**src/rtl/minisrc_pkg.sv**
```systemverilog
// Shared types and default sizes for the Mini SRC memory-port logic.
package minisrc_pkg;

  // Default RAM geometry: 512 words of 32 bits.
  localparam int ADDR_W_DEF = 9;
  localparam int DATA_W_DEF = 32;

  // Port identifiers used by the arbiter and the access latch.
  localparam logic PORT_C = 1'b0;
  localparam logic PORT_D = 1'b1;

  // Access sequencer states.
  typedef enum logic [1:0] {
    ST_IDLE = 2'd0,
    ST_ACC  = 2'd1,
    ST_RSP  = 2'd2
  } state_t;

endpackage

```
**src/rtl/rr_arb2.sv**
```systemverilog
// Two-requester round-robin pick with its last-grant pointer.
// On a tie the port that did not win last time is chosen.
module rr_arb2
  import minisrc_pkg::*;
(
  input  logic clk,
  input  logic rst,
  input  logic i_req_c,
  input  logic i_req_d,
  input  logic i_take,
  output logic o_valid,
  output logic o_port
);

  // Port granted most recently; reset to D so the CPU wins the first tie.
  logic r_last;

  // Combinational winner selection.
  always_comb begin
    o_valid = i_req_c | i_req_d;
    o_port  = PORT_C;
    if (i_req_c && i_req_d) begin
      o_port = ~r_last;
    end else if (i_req_d) begin
      o_port = PORT_D;
    end
  end

  // Pointer moves to the winner whenever a request is actually taken.
  always_ff @(posedge clk or posedge rst) begin
    if (rst) begin
      r_last <= PORT_D;
    end else if (i_take && o_valid) begin
      r_last <= o_port;
    end
  end

endmodule

```
**src/rtl/mem_port_arbiter.sv**
```systemverilog
// Shares one single-port RAM between the CPU (C) and debug/loader (D)
// ports. Each access takes three cycles: IDLE (sample), ACC (strobe +
// grant), RSP (done + read-data return).
module mem_port_arbiter
  import minisrc_pkg::*;
#(
  parameter int ADDR_W = ADDR_W_DEF,
  parameter int DATA_W = DATA_W_DEF
) (
  input  logic              clk,
  input  logic              rst,
  // CPU port
  input  logic              c_req,
  input  logic              c_we,
  input  logic [ADDR_W-1:0] c_addr,
  input  logic [DATA_W-1:0] c_wdata,
  output logic              c_gnt,
  output logic              c_done,
  output logic [DATA_W-1:0] c_rdata,
  // Debug/loader port
  input  logic              d_req,
  input  logic              d_we,
  input  logic [ADDR_W-1:0] d_addr,
  input  logic [DATA_W-1:0] d_wdata,
  output logic              d_gnt,
  output logic              d_done,
  output logic [DATA_W-1:0] d_rdata,
  // RAM side
  output logic              ram_read,
  output logic              ram_write,
  output logic [ADDR_W-1:0] ram_addr,
  output logic [DATA_W-1:0] ram_wdata,
  input  logic [DATA_W-1:0] ram_rdata,
  output logic              busy
);

  state_t            r_state;
  state_t            w_next;
  logic              w_sample;
  logic              w_valid;
  logic              w_port;
  logic              r_we;
  logic              r_port;
  logic [ADDR_W-1:0] r_addr;
  logic [DATA_W-1:0] r_wdata;
  logic [DATA_W-1:0] r_c_rdata;
  logic [DATA_W-1:0] r_d_rdata;
  logic              w_rd_rsp;

  assign w_sample = (r_state == ST_IDLE);

  rr_arb2 u_arb (
    .clk     (clk),
    .rst     (rst),
    .i_req_c (c_req),
    .i_req_d (d_req),
    .i_take  (w_sample),
    .o_valid (w_valid),
    .o_port  (w_port)
  );

  // State register.
  always_ff @(posedge clk or posedge rst) begin
    if (rst) begin
      r_state <= ST_IDLE;
    end else begin
      r_state <= w_next;
    end
  end

  // Next-state logic: any sampled request starts an access, then ACC->RSP->IDLE.
  always_comb begin
    w_next = r_state;
    case (r_state)
      ST_IDLE: if (w_valid) w_next = ST_ACC;
      ST_ACC:  w_next = ST_RSP;
      ST_RSP:  w_next = ST_IDLE;
      default: w_next = ST_IDLE;
    endcase
  end

  // Latch the winner's request on the IDLE->ACC edge; later input changes are ignored.
  always_ff @(posedge clk or posedge rst) begin
    if (rst) begin
      r_we    <= 1'b0;
      r_port  <= PORT_C;
      r_addr  <= '0;
      r_wdata <= '0;
    end else if (w_sample && w_valid) begin
      r_port  <= w_port;
      r_we    <= (w_port == PORT_D) ? d_we    : c_we;
      r_addr  <= (w_port == PORT_D) ? d_addr  : c_addr;
      r_wdata <= (w_port == PORT_D) ? d_wdata : c_wdata;
    end
  end

  // A read is returning data during RSP (RAM data is valid the cycle after ram_read).
  assign w_rd_rsp = (r_state == ST_RSP) && !r_we;

  // Per-port read-data registers, loaded only when that port's read completes.
  always_ff @(posedge clk or posedge rst) begin
    if (rst) begin
      r_c_rdata <= '0;
      r_d_rdata <= '0;
    end else if (w_rd_rsp) begin
      if (r_port == PORT_D) begin
        r_d_rdata <= ram_rdata;
      end else begin
        r_c_rdata <= ram_rdata;
      end
    end
  end

  // Strobes, grants and done pulses decoded from state; read data is forwarded
  // during the done cycle so it is visible together with done, then held.
  always_comb begin
    ram_read  = 1'b0;
    ram_write = 1'b0;
    c_gnt     = 1'b0;
    d_gnt     = 1'b0;
    c_done    = 1'b0;
    d_done    = 1'b0;
    c_rdata   = r_c_rdata;
    d_rdata   = r_d_rdata;
    if (r_state == ST_ACC) begin
      ram_read  = !r_we;
      ram_write = r_we;
      c_gnt     = (r_port == PORT_C);
      d_gnt     = (r_port == PORT_D);
    end
    if (r_state == ST_RSP) begin
      c_done = (r_port == PORT_C);
      d_done = (r_port == PORT_D);
    end
    if (w_rd_rsp && (r_port == PORT_C)) c_rdata = ram_rdata;
    if (w_rd_rsp && (r_port == PORT_D)) d_rdata = ram_rdata;
  end

  assign ram_addr  = r_addr;
  assign ram_wdata = r_wdata;
  assign busy      = (r_state != ST_IDLE);

endmodule

```
**config.mk**
```make
export PLATFORM = asap7
export DESIGN_NAME = mem_port_arbiter
export DESIGN_NICKNAME = d
export VERILOG_FILES = /design/src/rtl/minisrc_pkg.sv /design/src/rtl/rr_arb2.sv /design/src/rtl/mem_port_arbiter.sv
export SDC_FILE = /design/constraint.sdc
export NUM_CORES = 1
export LEC_CHECK = 0
export ABC_AREA = 1
export BUFFER_PORTS_ARGS = -buffer_cell BUFx2_ASAP7_75t_R
export CORE_MARGIN = 0.5
export CORE_UTILIZATION = 48
export CORNER = WC
export CTS_BUF_LIST = BUFx16f_ASAP7_75t_R
export DETAILED_ROUTE_END_ITERATION = 6
export GPL_TIMING_DRIVEN = 1
export HOLD_SLACK_MARGIN = 15.0
export PLACE_DENSITY = 0.79
export RECOVER_POWER = 50
export SETUP_SLACK_MARGIN = 40.0
export SYNTH_ARGS = -nofsm -noshare
export SYNTH_HDL_FRONTEND = slang
export SYNTH_SLANG_ARGS = --single-unit
```
**constraint.sdc**
```tcl
# times in ps, capacitances in fF
create_clock -name clk -period 665 [get_ports clk]
set_input_delay 0 -clock clk [delete_from_list [all_inputs] [get_ports clk]]
set_output_delay 0 -clock clk [all_outputs]
set_load 0.5 [all_outputs]
```
# [Word-level counts from Yosys, hierarchy flattened]
# Cells that the tools add are included.
# Widths: inputs -> output; s select.
[classes] n_eq_ne=3 n_bitwise=3 muxes=15 reduce_logical=10
[op_table] operator="$mux 32" n=3
[op_table] operator="$mux 1" n=9
[op_table] operator="$mux 9" n=1
[op_table] operator="$logic_and 1x1->1" n=5
[op_table] operator="$pmux 2 s2" n=1
[op_table] operator="$reduce_and 2->1" n=2
[op_table] operator="$eq 2x1->1 const B" n=1
[op_table] operator="$eq 2x2->1 const B" n=1
[op_table] operator="$logic_not 2->1" n=1
[op_table] operator="$mux 2" n=1
[op_table] operator="$ne 2x2->1 const B" n=1
[op_table] operator="$not 1->1" n=2
[op_table] operator="$reduce_bool 2->1" n=1
[op_table] operator="$logic_not 1->1" n=1
[op_table] operator="$or 1x1->1" n=1
[totals] register_bits=110 out_inout_bits=112

# [Logic depth before layout (Yosys ltp)]
# Gate-level depths: netlist of the first run.
[logic_depth] ltp_word=4 ltp_mapped=6 mapped_depth_nobuf=5

# [Hierarchy]
# A second synthesis of the first run with hierarchy kept.
[unflattened] cells_unflattened=693 area_unflattened_um2=93.181
[by_module_without_submodules] module="mem_port_arbiter" cells_per_inst=682 n_inst=1 area_per_inst_um2=91.941 seq_area_each_um2=41.320
[by_module_without_submodules] module="rr_arb2" cells_per_inst=11 n_inst=1 area_per_inst_um2=1.239 seq_area_each_um2=0.379

# [Worst setup path after synthesis of the first run]
# No wires, ideal clock.
[synth_path] kind="reg2reg" from="reg r_state[0]" to="reg r_d_rdata[10]" setup_time_ps=38.2 arrival_time_ps=342.6 path_stages_with_launch=7 slack_ps=284.1 period_less_slack_ps=380.9 path_cell_list="DFFASRHQNx1 > INVx2 > NOR2x1 > NAND2x1 > BUFx3 > OAI21x1 > NAND2x1"
[synth_via] elab_chain_len=3
[synth_rtl] item="start: declaration" line_no="mem_port_arbiter.sv:37" rtl="state_t r_state;"
[synth_rtl] item="start signal: assignment" line_no="mem_port_arbiter.sv:67" rtl="r_state <= w_next;"
[synth_rtl] item="$eq 2x2->1" line_no="mem_port_arbiter.sv:98" rtl="assign w_rd_rsp = (r_state == ST_RSP) && !r_we;"
[synth_rtl] item="$logic_and 1x1->1" line_no="mem_port_arbiter.sv:98"
[synth_rtl] item="$reduce_and 2->1 (no source line)"
[synth_rtl] item="end signal: assignment" line_no="mem_port_arbiter.sv:107" rtl="r_d_rdata <= ram_rdata;"
[synth_rtl] item="end: declaration" line_no="mem_port_arbiter.sv:47" rtl="logic [DATA_W-1:0] r_d_rdata;"
# Every way passes these cells.
# A chain may end at the register's enable or synchronous reset.

# [Final worst setup path of the first run]
[layout_path] from="reg r_state[1]" to="reg r_addr[3] (netlist: ram_addr[3])"
[layout_via] elab_chain_len=2
[layout_rtl] item="$logic_not 2->1" line_no="mem_port_arbiter.sv:50" rtl="assign w_sample = (r_state == ST_IDLE);"
[layout_rtl] item="$logic_and 1x1->1" line_no="mem_port_arbiter.sv:89" rtl="end else if (w_sample && w_valid) begin"
[layout_rtl] item="end signal: assignment" line_no="mem_port_arbiter.sv:92" rtl="r_addr <= (w_port == PORT_D) ? d_addr : c_addr;"
[layout_rtl] item="end: declaration" line_no="mem_port_arbiter.sv:44" rtl="logic [ADDR_W-1:0] r_addr;"
# Every way passes these cells.

==> results of run 1 <==
-- per-stage QoR --
step,instance area (sq um),std cells
after floorplan,96.80,757
after global placement,113.8,1061
after detailed placement,113.8,1061
after CTS,133.6,1293
after global routing,136.8,1338
final,136.8,1338
-- routing by layer --
| metal | up-vias | track usage | wire length, microns |
|---|---|---|---|
| M7 | - | 0 | 0 |
| M6 | 0 | 0 | 0 |
| M5 | 0 | 0.03154 | 71 |
| M4 | 116 | 0.04943 | 324 |
| M3 | 696 | 0.2590 | 1238 |
| M2 | 4370 | 0.2853 | 775 |
| M1 | 3075 | - | - |
-- synth_stat cells --
master / n / area [sq um]
BUFx12f: 4 / 1.050
NAND2x1: 34 / 2.974
AND3x1: 4 / 0.3499
INVx1: 144 / 6.299
BUFx2: 34 / 2.479
OAI21x1: 225 / 26.24
NAND2x2: 1 / 0.1458
TIEHIx1: 1 / 0.04374
NOR3x2: 1 / 0.2916
DFFASRHQNx1: 110 / 41.70
NOR2x2: 1 / 0.1458
BUFx6f: 1 / 0.1458
BUFx3: 6 / 0.5249
NOR2x1: 45 / 3.937
AOI21x1: 1 / 0.1166
INVx2: 2 / 0.1166
NAND3x1: 34 / 5.453
-- power groups by stage --
stage | Clock, mW | Sequential [mW] | Combinational [mW]
after global routing | 0.147 | 0.306 | 0.579
after floorplan | 0 | 0.297 | 0.359
final | 0.142 | 0.302 | 0.549
after detailed placement | 0 | 0.304 | 0.483
after global placement | 0 | 0.303 | 0.479
after CTS | 0.143 | 0.302 | 0.537
-- worst max-delay path, delay by kind of cell, from the launching register on --
family	cells	cell delay [ps]
and+or+nand+nor	2	135
buffers and inverters	2	171
DFF	1	141
AOI/OAI and AO/OA	2	75
-- sequential cells by signal (all words and copies together) (netlist names) --
register      cells
r_c_rdata        32
r_d_rdata        32
r_port            1
r_state           2
r_we              1
ram_addr          9
ram_wdata        32
u_arb.r_last      1
-- cell families (layout without fill, tap and decap cells) --
family,count (synthesis),count (layout),synth area share
compound gates,226,226,0.2865
buf+inv,191,670,0.1154
simple gates,120,120,0.1445
flops,110,110,0.4532
other cells,1,110,0.0004754
-- worst paths after layout --
path	startpoint	to	slack (ps)	cells after the start
hold / removal	c_wdata[29]	ram_wdata[29]	17	5
setup / recovery	r_state[1]	ram_addr[3]	107	6
min in group asynchronous	rst	ram_addr[6]	45	4
hold reg to reg	r_c_rdata[4]	r_c_rdata[4]	92	3
setup reg to reg	r_state[1]	ram_addr[3]	107	6
max in group asynchronous	rst	r_c_rdata[9]	392	5
-- timing repair --
action,4_1_cts,5_1_grt
resized for setup,0,0
hold buffers,216,45
setup buffers,0,0
hold endpoints to repair,182,44
-- area by class of cell --
| cell class | count | area share |
|---|---|---|
| inverter | 146 | 0.04755 |
| tap | 102 | 0.02175 |
| tie | 110 | 0.03518 |
| clock buffer | 9 | 0.02111 |
| sequential | 110 | 0.3049 |
| timing repair buffer | 508 | 0.2719 |
| multi-input combinational | 346 | 0.2896 |
| clock inverter | 7 | 0.008102 |
==> run summary, run 1 <==
status: completed
pre-CTS setup slack: 214.2 ps
area of the core: 189.6 sq um
post-synthesis sequential area ratio: 0.4532
layout filler cell count: 866
Clock Latency Late Sink: 67 ps
Post-DRT Antenna Nets: 0
measured slew at the worst slew-check pin: 288.7 ps
DRC Markers: 0
post-synthesis register bit count: 110
crit-path cells: NAND2x2 -> NOR2x1 -> BUFx2 -> OAI21x1 -> OAI21x1 -> BUFx2
Port Buffers: 231
# diodes: 0
die height: 14.85 microns
Cell variety after synth: 17
Crit Path Max Fanout: 18
Startpoint Class: flop
Hold Vio Cnt, Final: 0
fmax: 1792 MHz
worst setup margin: 107.0 ps
Hold Path Class: in -> reg
Setup CP Type: reg -> reg
setup_tns: 0 ps
Die Width: 14.85 microns
Slowest-stage cell, CP: DFFASRHQNx1
Cell Int Power: 0.5836 mW
Detailed Route WL: 2.409 mm
endpoints failing setup: 0
Design Power: 0.9936 mW
# rows: 51
most common cell after layout, fill and taps aside: BUFx2
DR vias: 8,257
worst path arrival time: 598 ps
wire length per cell: 1.800 microns
Mapped Cells: 648
Max VDD drop: 3330 uV
WP data required: 705 ps
Placer Congestion: 0.5442
Congestion Overflow GR: 0
Clock Power Share: 0.143
DRT Pass-1 Iters: 4
Seq pwr share: 0.304
CTS clk-pin slew, worst paths: 21 ps
Root Buffer: BUFx16f
Final HPWL DP: 1.401 mm
Area growth, synth to finish: 48.63%
vias in the first global route: 7,752
H-tree Lvls: 3
GR Util All Layers: 0.1276
Max-Cap Viols: 0
Power Dens Cells: 7265 nW/um^2
layout cell share with drive strength beyond 1: 0.4272
crit share post-route: 0.8391
Avg Vias per Cell: 6.171
register area: 41.70 sq um
DRT iter0 DRCs: 156
CTS max path bufs: 2
CTS tree: built
clk_skew: 5.144 ps
Synth Area per Inst: 0.1420 sq um
leakage dissipation: 1249 nW
clock sink count: 110
IO Pins: 232
Worst setup EP type: flop
Worst path max stage delay: 141 ps
pin count of the biggest net entering global routing: 78
CTS Buf Count: 9
multi-input logic area: 39.60 sq um
WHS: 17.48 ps
first-pass GRT wire length: 3.707 mm
unrepaired setup endpoints after global routing: no
Mapped Area: 92.01 sq um
post-layout minimum cycle time: 558.0 ps
sw frac: 0.4114
Final #Nets: 1,351
initial core utilization: 0.4853
Comb pwr share: 0.553
Yosys warning total: 1
Die Area: 220.4 sq um
most frequent cells in the layout: BUFx2 (500), OAI21x1 (225), INVx1 (144)
Slew headroom: 0.09784
Final Util: 0.7213
final-report max-slew violation count: 0
Psw: 0.4088 mW
(Power assumes the default switching activity.)
==> run 2: changes to the inputs <==
clock period = 500 ps   (was 665 ps; I/O delays follow)
==> run 2 against run 1 <==
- the run now ends with max-slew violations unresolved
- utilization up 0.94 points
- setup slack worse by 67 ps
- non-clock buffer count up 20
- first-iteration DRC count down 7.1%
- clock-buffer cell count unchanged
- via count up 1.9%
- routed wire length up 2.3%
- highest routed layer unchanged
==> run summary, run 2 (synthesis results as in run 1) <==
worst r2r src: r_state[1]
Final HPWL DP: 1.455 mm (+3.9%)
Seq pwr share: 0.297 (-0.007)
Worst setup EP type: output port
measured slew at the worst slew-check pin: 468.1 ps (+179.4 ps)
crit share post-route: 0.9199
unrepaired setup endpoints after global routing: yes
Area growth, synth to finish: 50.56%
pin count of the biggest net entering global routing: 68 (-13%)
Root Buffer: BUFx16f
Worst path max stage delay: 149 ps (+9 ps)
Die Area: 220.4 sq um (unchanged)
IO Pins: 232 (unchanged)
setup_tns: 0 ps (unchanged)
vias in the first global route: 7,769 (+0.22%)
wire length per cell: 1.814 microns (+0.74%)
H-tree Lvls: 3 (unchanged)
Congestion Overflow GR: 0 (unchanged)
most common cell after layout, fill and taps aside: BUFx2
Placer Congestion: 0.5535 (+1.7%)
fmax: 2174 MHz
CTS Buf Count: 9 (unchanged)
Avg Vias per Cell: 6.188 (+0.28%)
most frequent cells in the layout: BUFx2 (508), OAI21x1 (225), INVx1 (145)
crit-path cells: INVx1 -> OAI21x1 -> NAND2x1 -> BUFx2
Worst Setup SP: r_we
Slowest-stage cell, CP: INVx1
post-layout minimum cycle time: 460.0 ps
Power Dens Cells: 9698 nW/um^2 (+33%)
clock sink count: 110 (unchanged)
Slew headroom: -0.4627 (-0.5606)
Clock Power Share: 0.135 (-0.008)
worst path arrival time: 460 ps (-138 ps)
Crit path buffers/inverters: 2 (unchanged)
CTS clk-pin slew, worst paths: 20 ps (about the same)
CTS max path bufs: 2 (unchanged)
hold path start: c_wdata[27]
Max VDD drop: 3863 uV (+16%)
# rows: 51 (unchanged)
die height: 14.85 microns (unchanged)
first-pass GRT wire length: 3.748 mm (+1.1%)
status: finished with violations
DRT Pass-1 Iters: 4 (unchanged)
Worst path top cell family by delay: buffers and inverters
Cell Int Power: 0.7933 mW (+36%)
area of the core: 189.6 sq um (unchanged)
Port Buffers: 231 (unchanged)
Psw: 0.5489 mW (+34%)
final std cell area, no fill: 138.5 sq um (+1.3%)
Die Width: 14.85 microns (unchanged)
Post-DRT Antenna Nets: 0 (unchanged)
DRT iter0 DRCs: 145 (-7.1%)
leakage dissipation: 1290 nW (+3.3%)
CTS tree: built
endpoints failing setup: 0 (unchanged)
Startpoint Class: flop
Final #Nets: 1,372 (+1.6%)
GR Util All Layers: 0.1301 (+0.002561)
area of placed instances: 115.0 sq um (+1.0%)
layout cell share with drive strength beyond 1: 0.4368 (+0.009570)
Clock Latency Late Sink: 66 ps (about the same)
failing checks: max-slew violations
DRC Markers: 0 (unchanged)
initial core utilization: 0.4853 (unchanged)
Comb pwr share: 0.567 (+0.014)
clk_skew: 4.735 ps (-0.4091 ps)
WP data required: 500 ps (-205 ps)
DR vias: 8,410 (+1.9%)
Setup CP Type: reg -> out
Detailed Route WL: 2.465 mm (+2.3%)
Max-Cap Viols: 0 (unchanged)
# diodes: 0 (unchanged)
Hold Vio Cnt, Final: 0 (unchanged)
final-report max-slew violation count: 68 (+68)
Crit Path Max Fanout: 13 (-5)
register-to-register setup slack: 68 ps (-39 ps)
sw frac: 0.4086 (-0.002840)
Hold Path Class: in -> reg
-- run 2: cell type report --
cell class	count	area (sq um)
clock buffer	9	2.887
clock inverter	7	0.5103
fill	878	51.07
inverter	146	6.474
multi-input combinational	346	39.73
sequential	110	41.70
tap	102	2.974
tie	110	4.811
timing repair buffer	528	39.41
timing repair inverter	1	0.04374
-- run 2: worst paths after layout --
kind                                  to  cells past startpoint
hold / removal             ram_wdata[27]                      5
hold reg to reg             r_c_rdata[6]                      3
setup reg to reg           ram_wdata[15]                      6
setup / recovery              d_rdata[4]                      4
max in group asynchronous  r_c_rdata[18]                      5
min in group asynchronous   ram_wdata[1]                      4
-- run 2: layer usage --
metal,vias to the layer above,global-route usage,wire length (microns)
M6,0,0,0
M4,136,0.04890,321
M5,0,0.03392,92
M7,-,0,0
M3,696,0.2685,1275
M2,4462,0.2855,776
M1,3116,-,-
-- run 2: timing repair --
| item | CTS | global route |
|---|---|---|
| cloned | 0 | 1 |
| setup buffers | 5 | 9 |
| pin swaps | 0 | 2 |
| setup endpoints to repair | 58 | 58 |
| hold endpoints to repair | 173 | 39 |
| resized for setup | 0 | 4 |
| hold buffers | 219 | 40 |
-- run 2: per-stage QoR --
stage	total power [mW]	cells	hold WS, ps	setup slack [ps]	util
3_5_place_dp	1.061	1069	37.46	79.71	0.6067
3_3_place_gp	1.054	1069	37.07	84.17	0.6067
4_1_cts	1.320	1309	-11.51	44.65	0.7115
6_report	1.343	1359	15.68	40.03	0.7306
5_1_grt	1.395	1359	16.12	19.53	0.7306
2_1_floorplan	0.8726	757	7.218	119.1	-
-- run 2: worst reg2reg max path, delay by kind of cell (launching register included) --
kind | cells | stage delay [ps]
and+or+nand+nor | 1 | 24
AOI/OAI and AO/OA | 2 | 79
buffers and inverters | 3 | 181
DFF | 1 | 117
-- run 2: power groups by stage --
stage	Combinational, mW	Sequential (mW)	Clock, mW
6_report	0.762	0.400	0.181
2_1_floorplan	0.477	0.396	0
4_1_cts	0.740	0.398	0.182
3_5_place_dp	0.656	0.405	0
3_3_place_gp	0.651	0.403	0
5_1_grt	0.802	0.404	0.189
==> run 3: changes to the inputs <==
RECOVER_POWER = not set   (was 50)
==> run 3 against run 2 <==
- the run now ends clean
- global-route usage did not move
- non-clock buffer count did not move
- routed wire length barely moved
- total power rose by 0.40%
- setup slack improved by 18 ps
- critical endpoint is now d_rdata[26]
==> run summary, run 3 (synthesis results as in run 1) <==
Congestion Overflow GR: 0 (unchanged)
Clock Latency Late Sink: 66 ps (about the same)
first-pass GRT wire length: 3.748 mm (unchanged)
WP data required: 500 ps (about the same)
Max-Cap Viols: 0 (unchanged)
unrepaired setup endpoints after global routing: yes
Detailed Route WL: 2.467 mm (about the same)
fin cells: 1,359 (unchanged)
Worst setup EP type: output port
H-tree Lvls: 3 (unchanged)
leakage dissipation: 1298 nW (+0.68%)
Die Width: 14.85 microns (unchanged)
area of placed instances: 115.0 sq um (unchanged)
Hold Path Class: in -> reg
vias in the first global route: 7,769 (unchanged)
Slew headroom: 0.2446 (+0.7073)
sw frac: 0.4091 (+0.0004945)
Root Buffer: BUFx16f
clk_skew: 4.916 ps (+0.1813 ps)
crit share post-route: 0.8842 (-0.03578)
Die Area: 220.4 sq um (unchanged)
worst path arrival time: 442 ps (-18 ps)
DRT Pass-1 Iters: 4 (unchanged)
status: completed
# diodes: 0 (unchanged)
multi-input logic area: 39.98 sq um (+0.62%)
Crit Path Max Fanout: 17 (+4)
initial core utilization: 0.4853 (unchanged)
wire length per cell: 1.815 microns (about the same)
Area growth, synth to finish: 51.10%
Comb pwr share: 0.569 (+0.002)
clock sink count: 110 (unchanged)
DRT iter0 DRCs: 151 (+4.1%)
worst r2r src: r_state[1]
fmax: 2262 MHz (+4.0%)
Final #Nets: 1,372 (unchanged)
Clock Power Share: 0.135 (about the same)
GR Util All Layers: 0.1301 (unchanged)
Avg Vias per Cell: 6.185 (about the same)
Max VDD drop: 3882 uV (+0.49%)
Cell Int Power: 0.7958 mW (+0.31%)
final-report max-slew violation count: 0 (-100%)
most common cell after layout, fill and taps aside: BUFx2
die height: 14.85 microns (unchanged)
CTS max path bufs: 2 (unchanged)
Psw: 0.5518 mW (+0.52%)
Startpoint Class: flop
CTS tree: built
DRC Markers: 0 (unchanged)
most frequent cells in the layout: BUFx2 (506), OAI21x1 (225), INVx1 (144)
CTS Buf Count: 9 (unchanged)
post-layout minimum cycle time: 442.1 ps (-17.89 ps)
hold path start: c_wdata[27]
area of the core: 189.6 sq um (unchanged)
Port Buffers: 231 (unchanged)
Inst Count DP: 1,069 (unchanged)
final std cell area, no fill: 139.0 sq um (+0.36%)
Seq pwr share: 0.296 (about the same)
CTS clk-pin slew, worst paths: 20 ps (about the same)
Setup CP Type: reg -> out
Hold Vio Cnt, Final: 0 (unchanged)
Placer Congestion: 0.5535 (unchanged)
Final HPWL DP: 1.455 mm (unchanged)
Post-DRT Antenna Nets: 0 (unchanged)
layout filler cell count: 875 (-0.34%)
DR vias: 8,406 (-0.048%)
measured slew at the worst slew-check pin: 241.7 ps (-226.3 ps)
pin count of the biggest net entering global routing: 68 (unchanged)
endpoints failing setup: 0 (unchanged)
layout cell share with drive strength beyond 1: 0.4399 (+0.003182)
Power Dens Cells: 9702 nW/um^2 (about the same)
setup_tns: 0 ps (unchanged)
# rows: 51 (unchanged)
register area: 41.70 sq um (unchanged)
register-to-register setup slack: 68 ps (about the same)
IO Pins: 232 (unchanged)
Worst Setup SP: r_we
[run 3: changes by cell type in the layout (fill, tap and decap cells not counted)]
cell	delta
NOR2x2	+1
NAND3x1	-1
INVx1	-1
BUFx2	-2
BUFx4	-1
NAND3x2	+1
NOR2x1	-1
INVx5	+1
NAND2x1	-1
BUFx6f	+3
NAND2x2	+1
[run 3: layout make-up]
class | instances | area share
Sequential cell | 110 | 0.2999
Tie cell | 110 | 0.03461
Tap cell | 102 | 0.02139
Inverter | 146 | 0.04687
Clock buffer | 9 | 0.02076
Timing Repair inverter | 1 | 0.0004195
Multi-Input combinational cell | 346 | 0.2875
Timing Repair Buffer | 528 | 0.2848
Clock inverter | 7 | 0.003670
[run 3: critical path: stages (launching register included)]
cell and delay (ps):
DFFASRHQNx1 141, BUFx2 107, NAND3x1 60, NAND2x1 27, BUFx2 36
[run 3: layer usage]
layer,wire length [microns],track usage,vias to the layer above
M1,-,-,3115
M2,777,0.2855,4462
M3,1273,0.2685,696
M4,324,0.04890,133
M5,91,0.03392,0
M6,0,0,0
M7,0,0,-
[run 3: what timing repair did]
item / 4_1_cts / 5_1_grt
endpoints found under the hold margin: 173 / 39
hold buffers: 219 / 40
pin swaps: 0 / 2
setup buffers: 5 / 9
cloned: 0 / 1
resized for setup: 0 / 4
endpoints found under the setup margin: 58 / 58
[run 3: metrics by stage]
stage	worst slack, ps	util	power (mW)	hold slack, ps
after detailed placement	79.71	0.6067	1.061	37.46
final	57.91	0.7333	1.349	15.70
after global routing	35.37	0.7333	1.401	16.12
after global placement	84.17	0.6067	1.054	37.07
after CTS	44.65	0.7115	1.320	-11.51
after floorplan	119.1	-	0.8726	7.218
[run 3: worst paths after layout]
kind	to	depth (start not counted)
min in group asynchronous	ram_addr[5]	4
min reg2reg	r_c_rdata[6]	3
max	d_rdata[26]	4
max reg2reg	ram_wdata[15]	6
max in group asynchronous	r_d_rdata[26]	5
min	ram_wdata[27]	5
[run 3: power groups by stage]
| stage | Combinational (mW) | Clock, mW | Sequential, mW |
|---|---|---|---|
| global placement | 0.651 | 0 | 0.403 |
| finish | 0.768 | 0.182 | 0.400 |
| global route | 0.808 | 0.189 | 0.404 |
| floorplan | 0.477 | 0 | 0.396 |
| detailed placement | 0.656 | 0 | 0.405 |
| CTS | 0.740 | 0.182 | 0.398 |
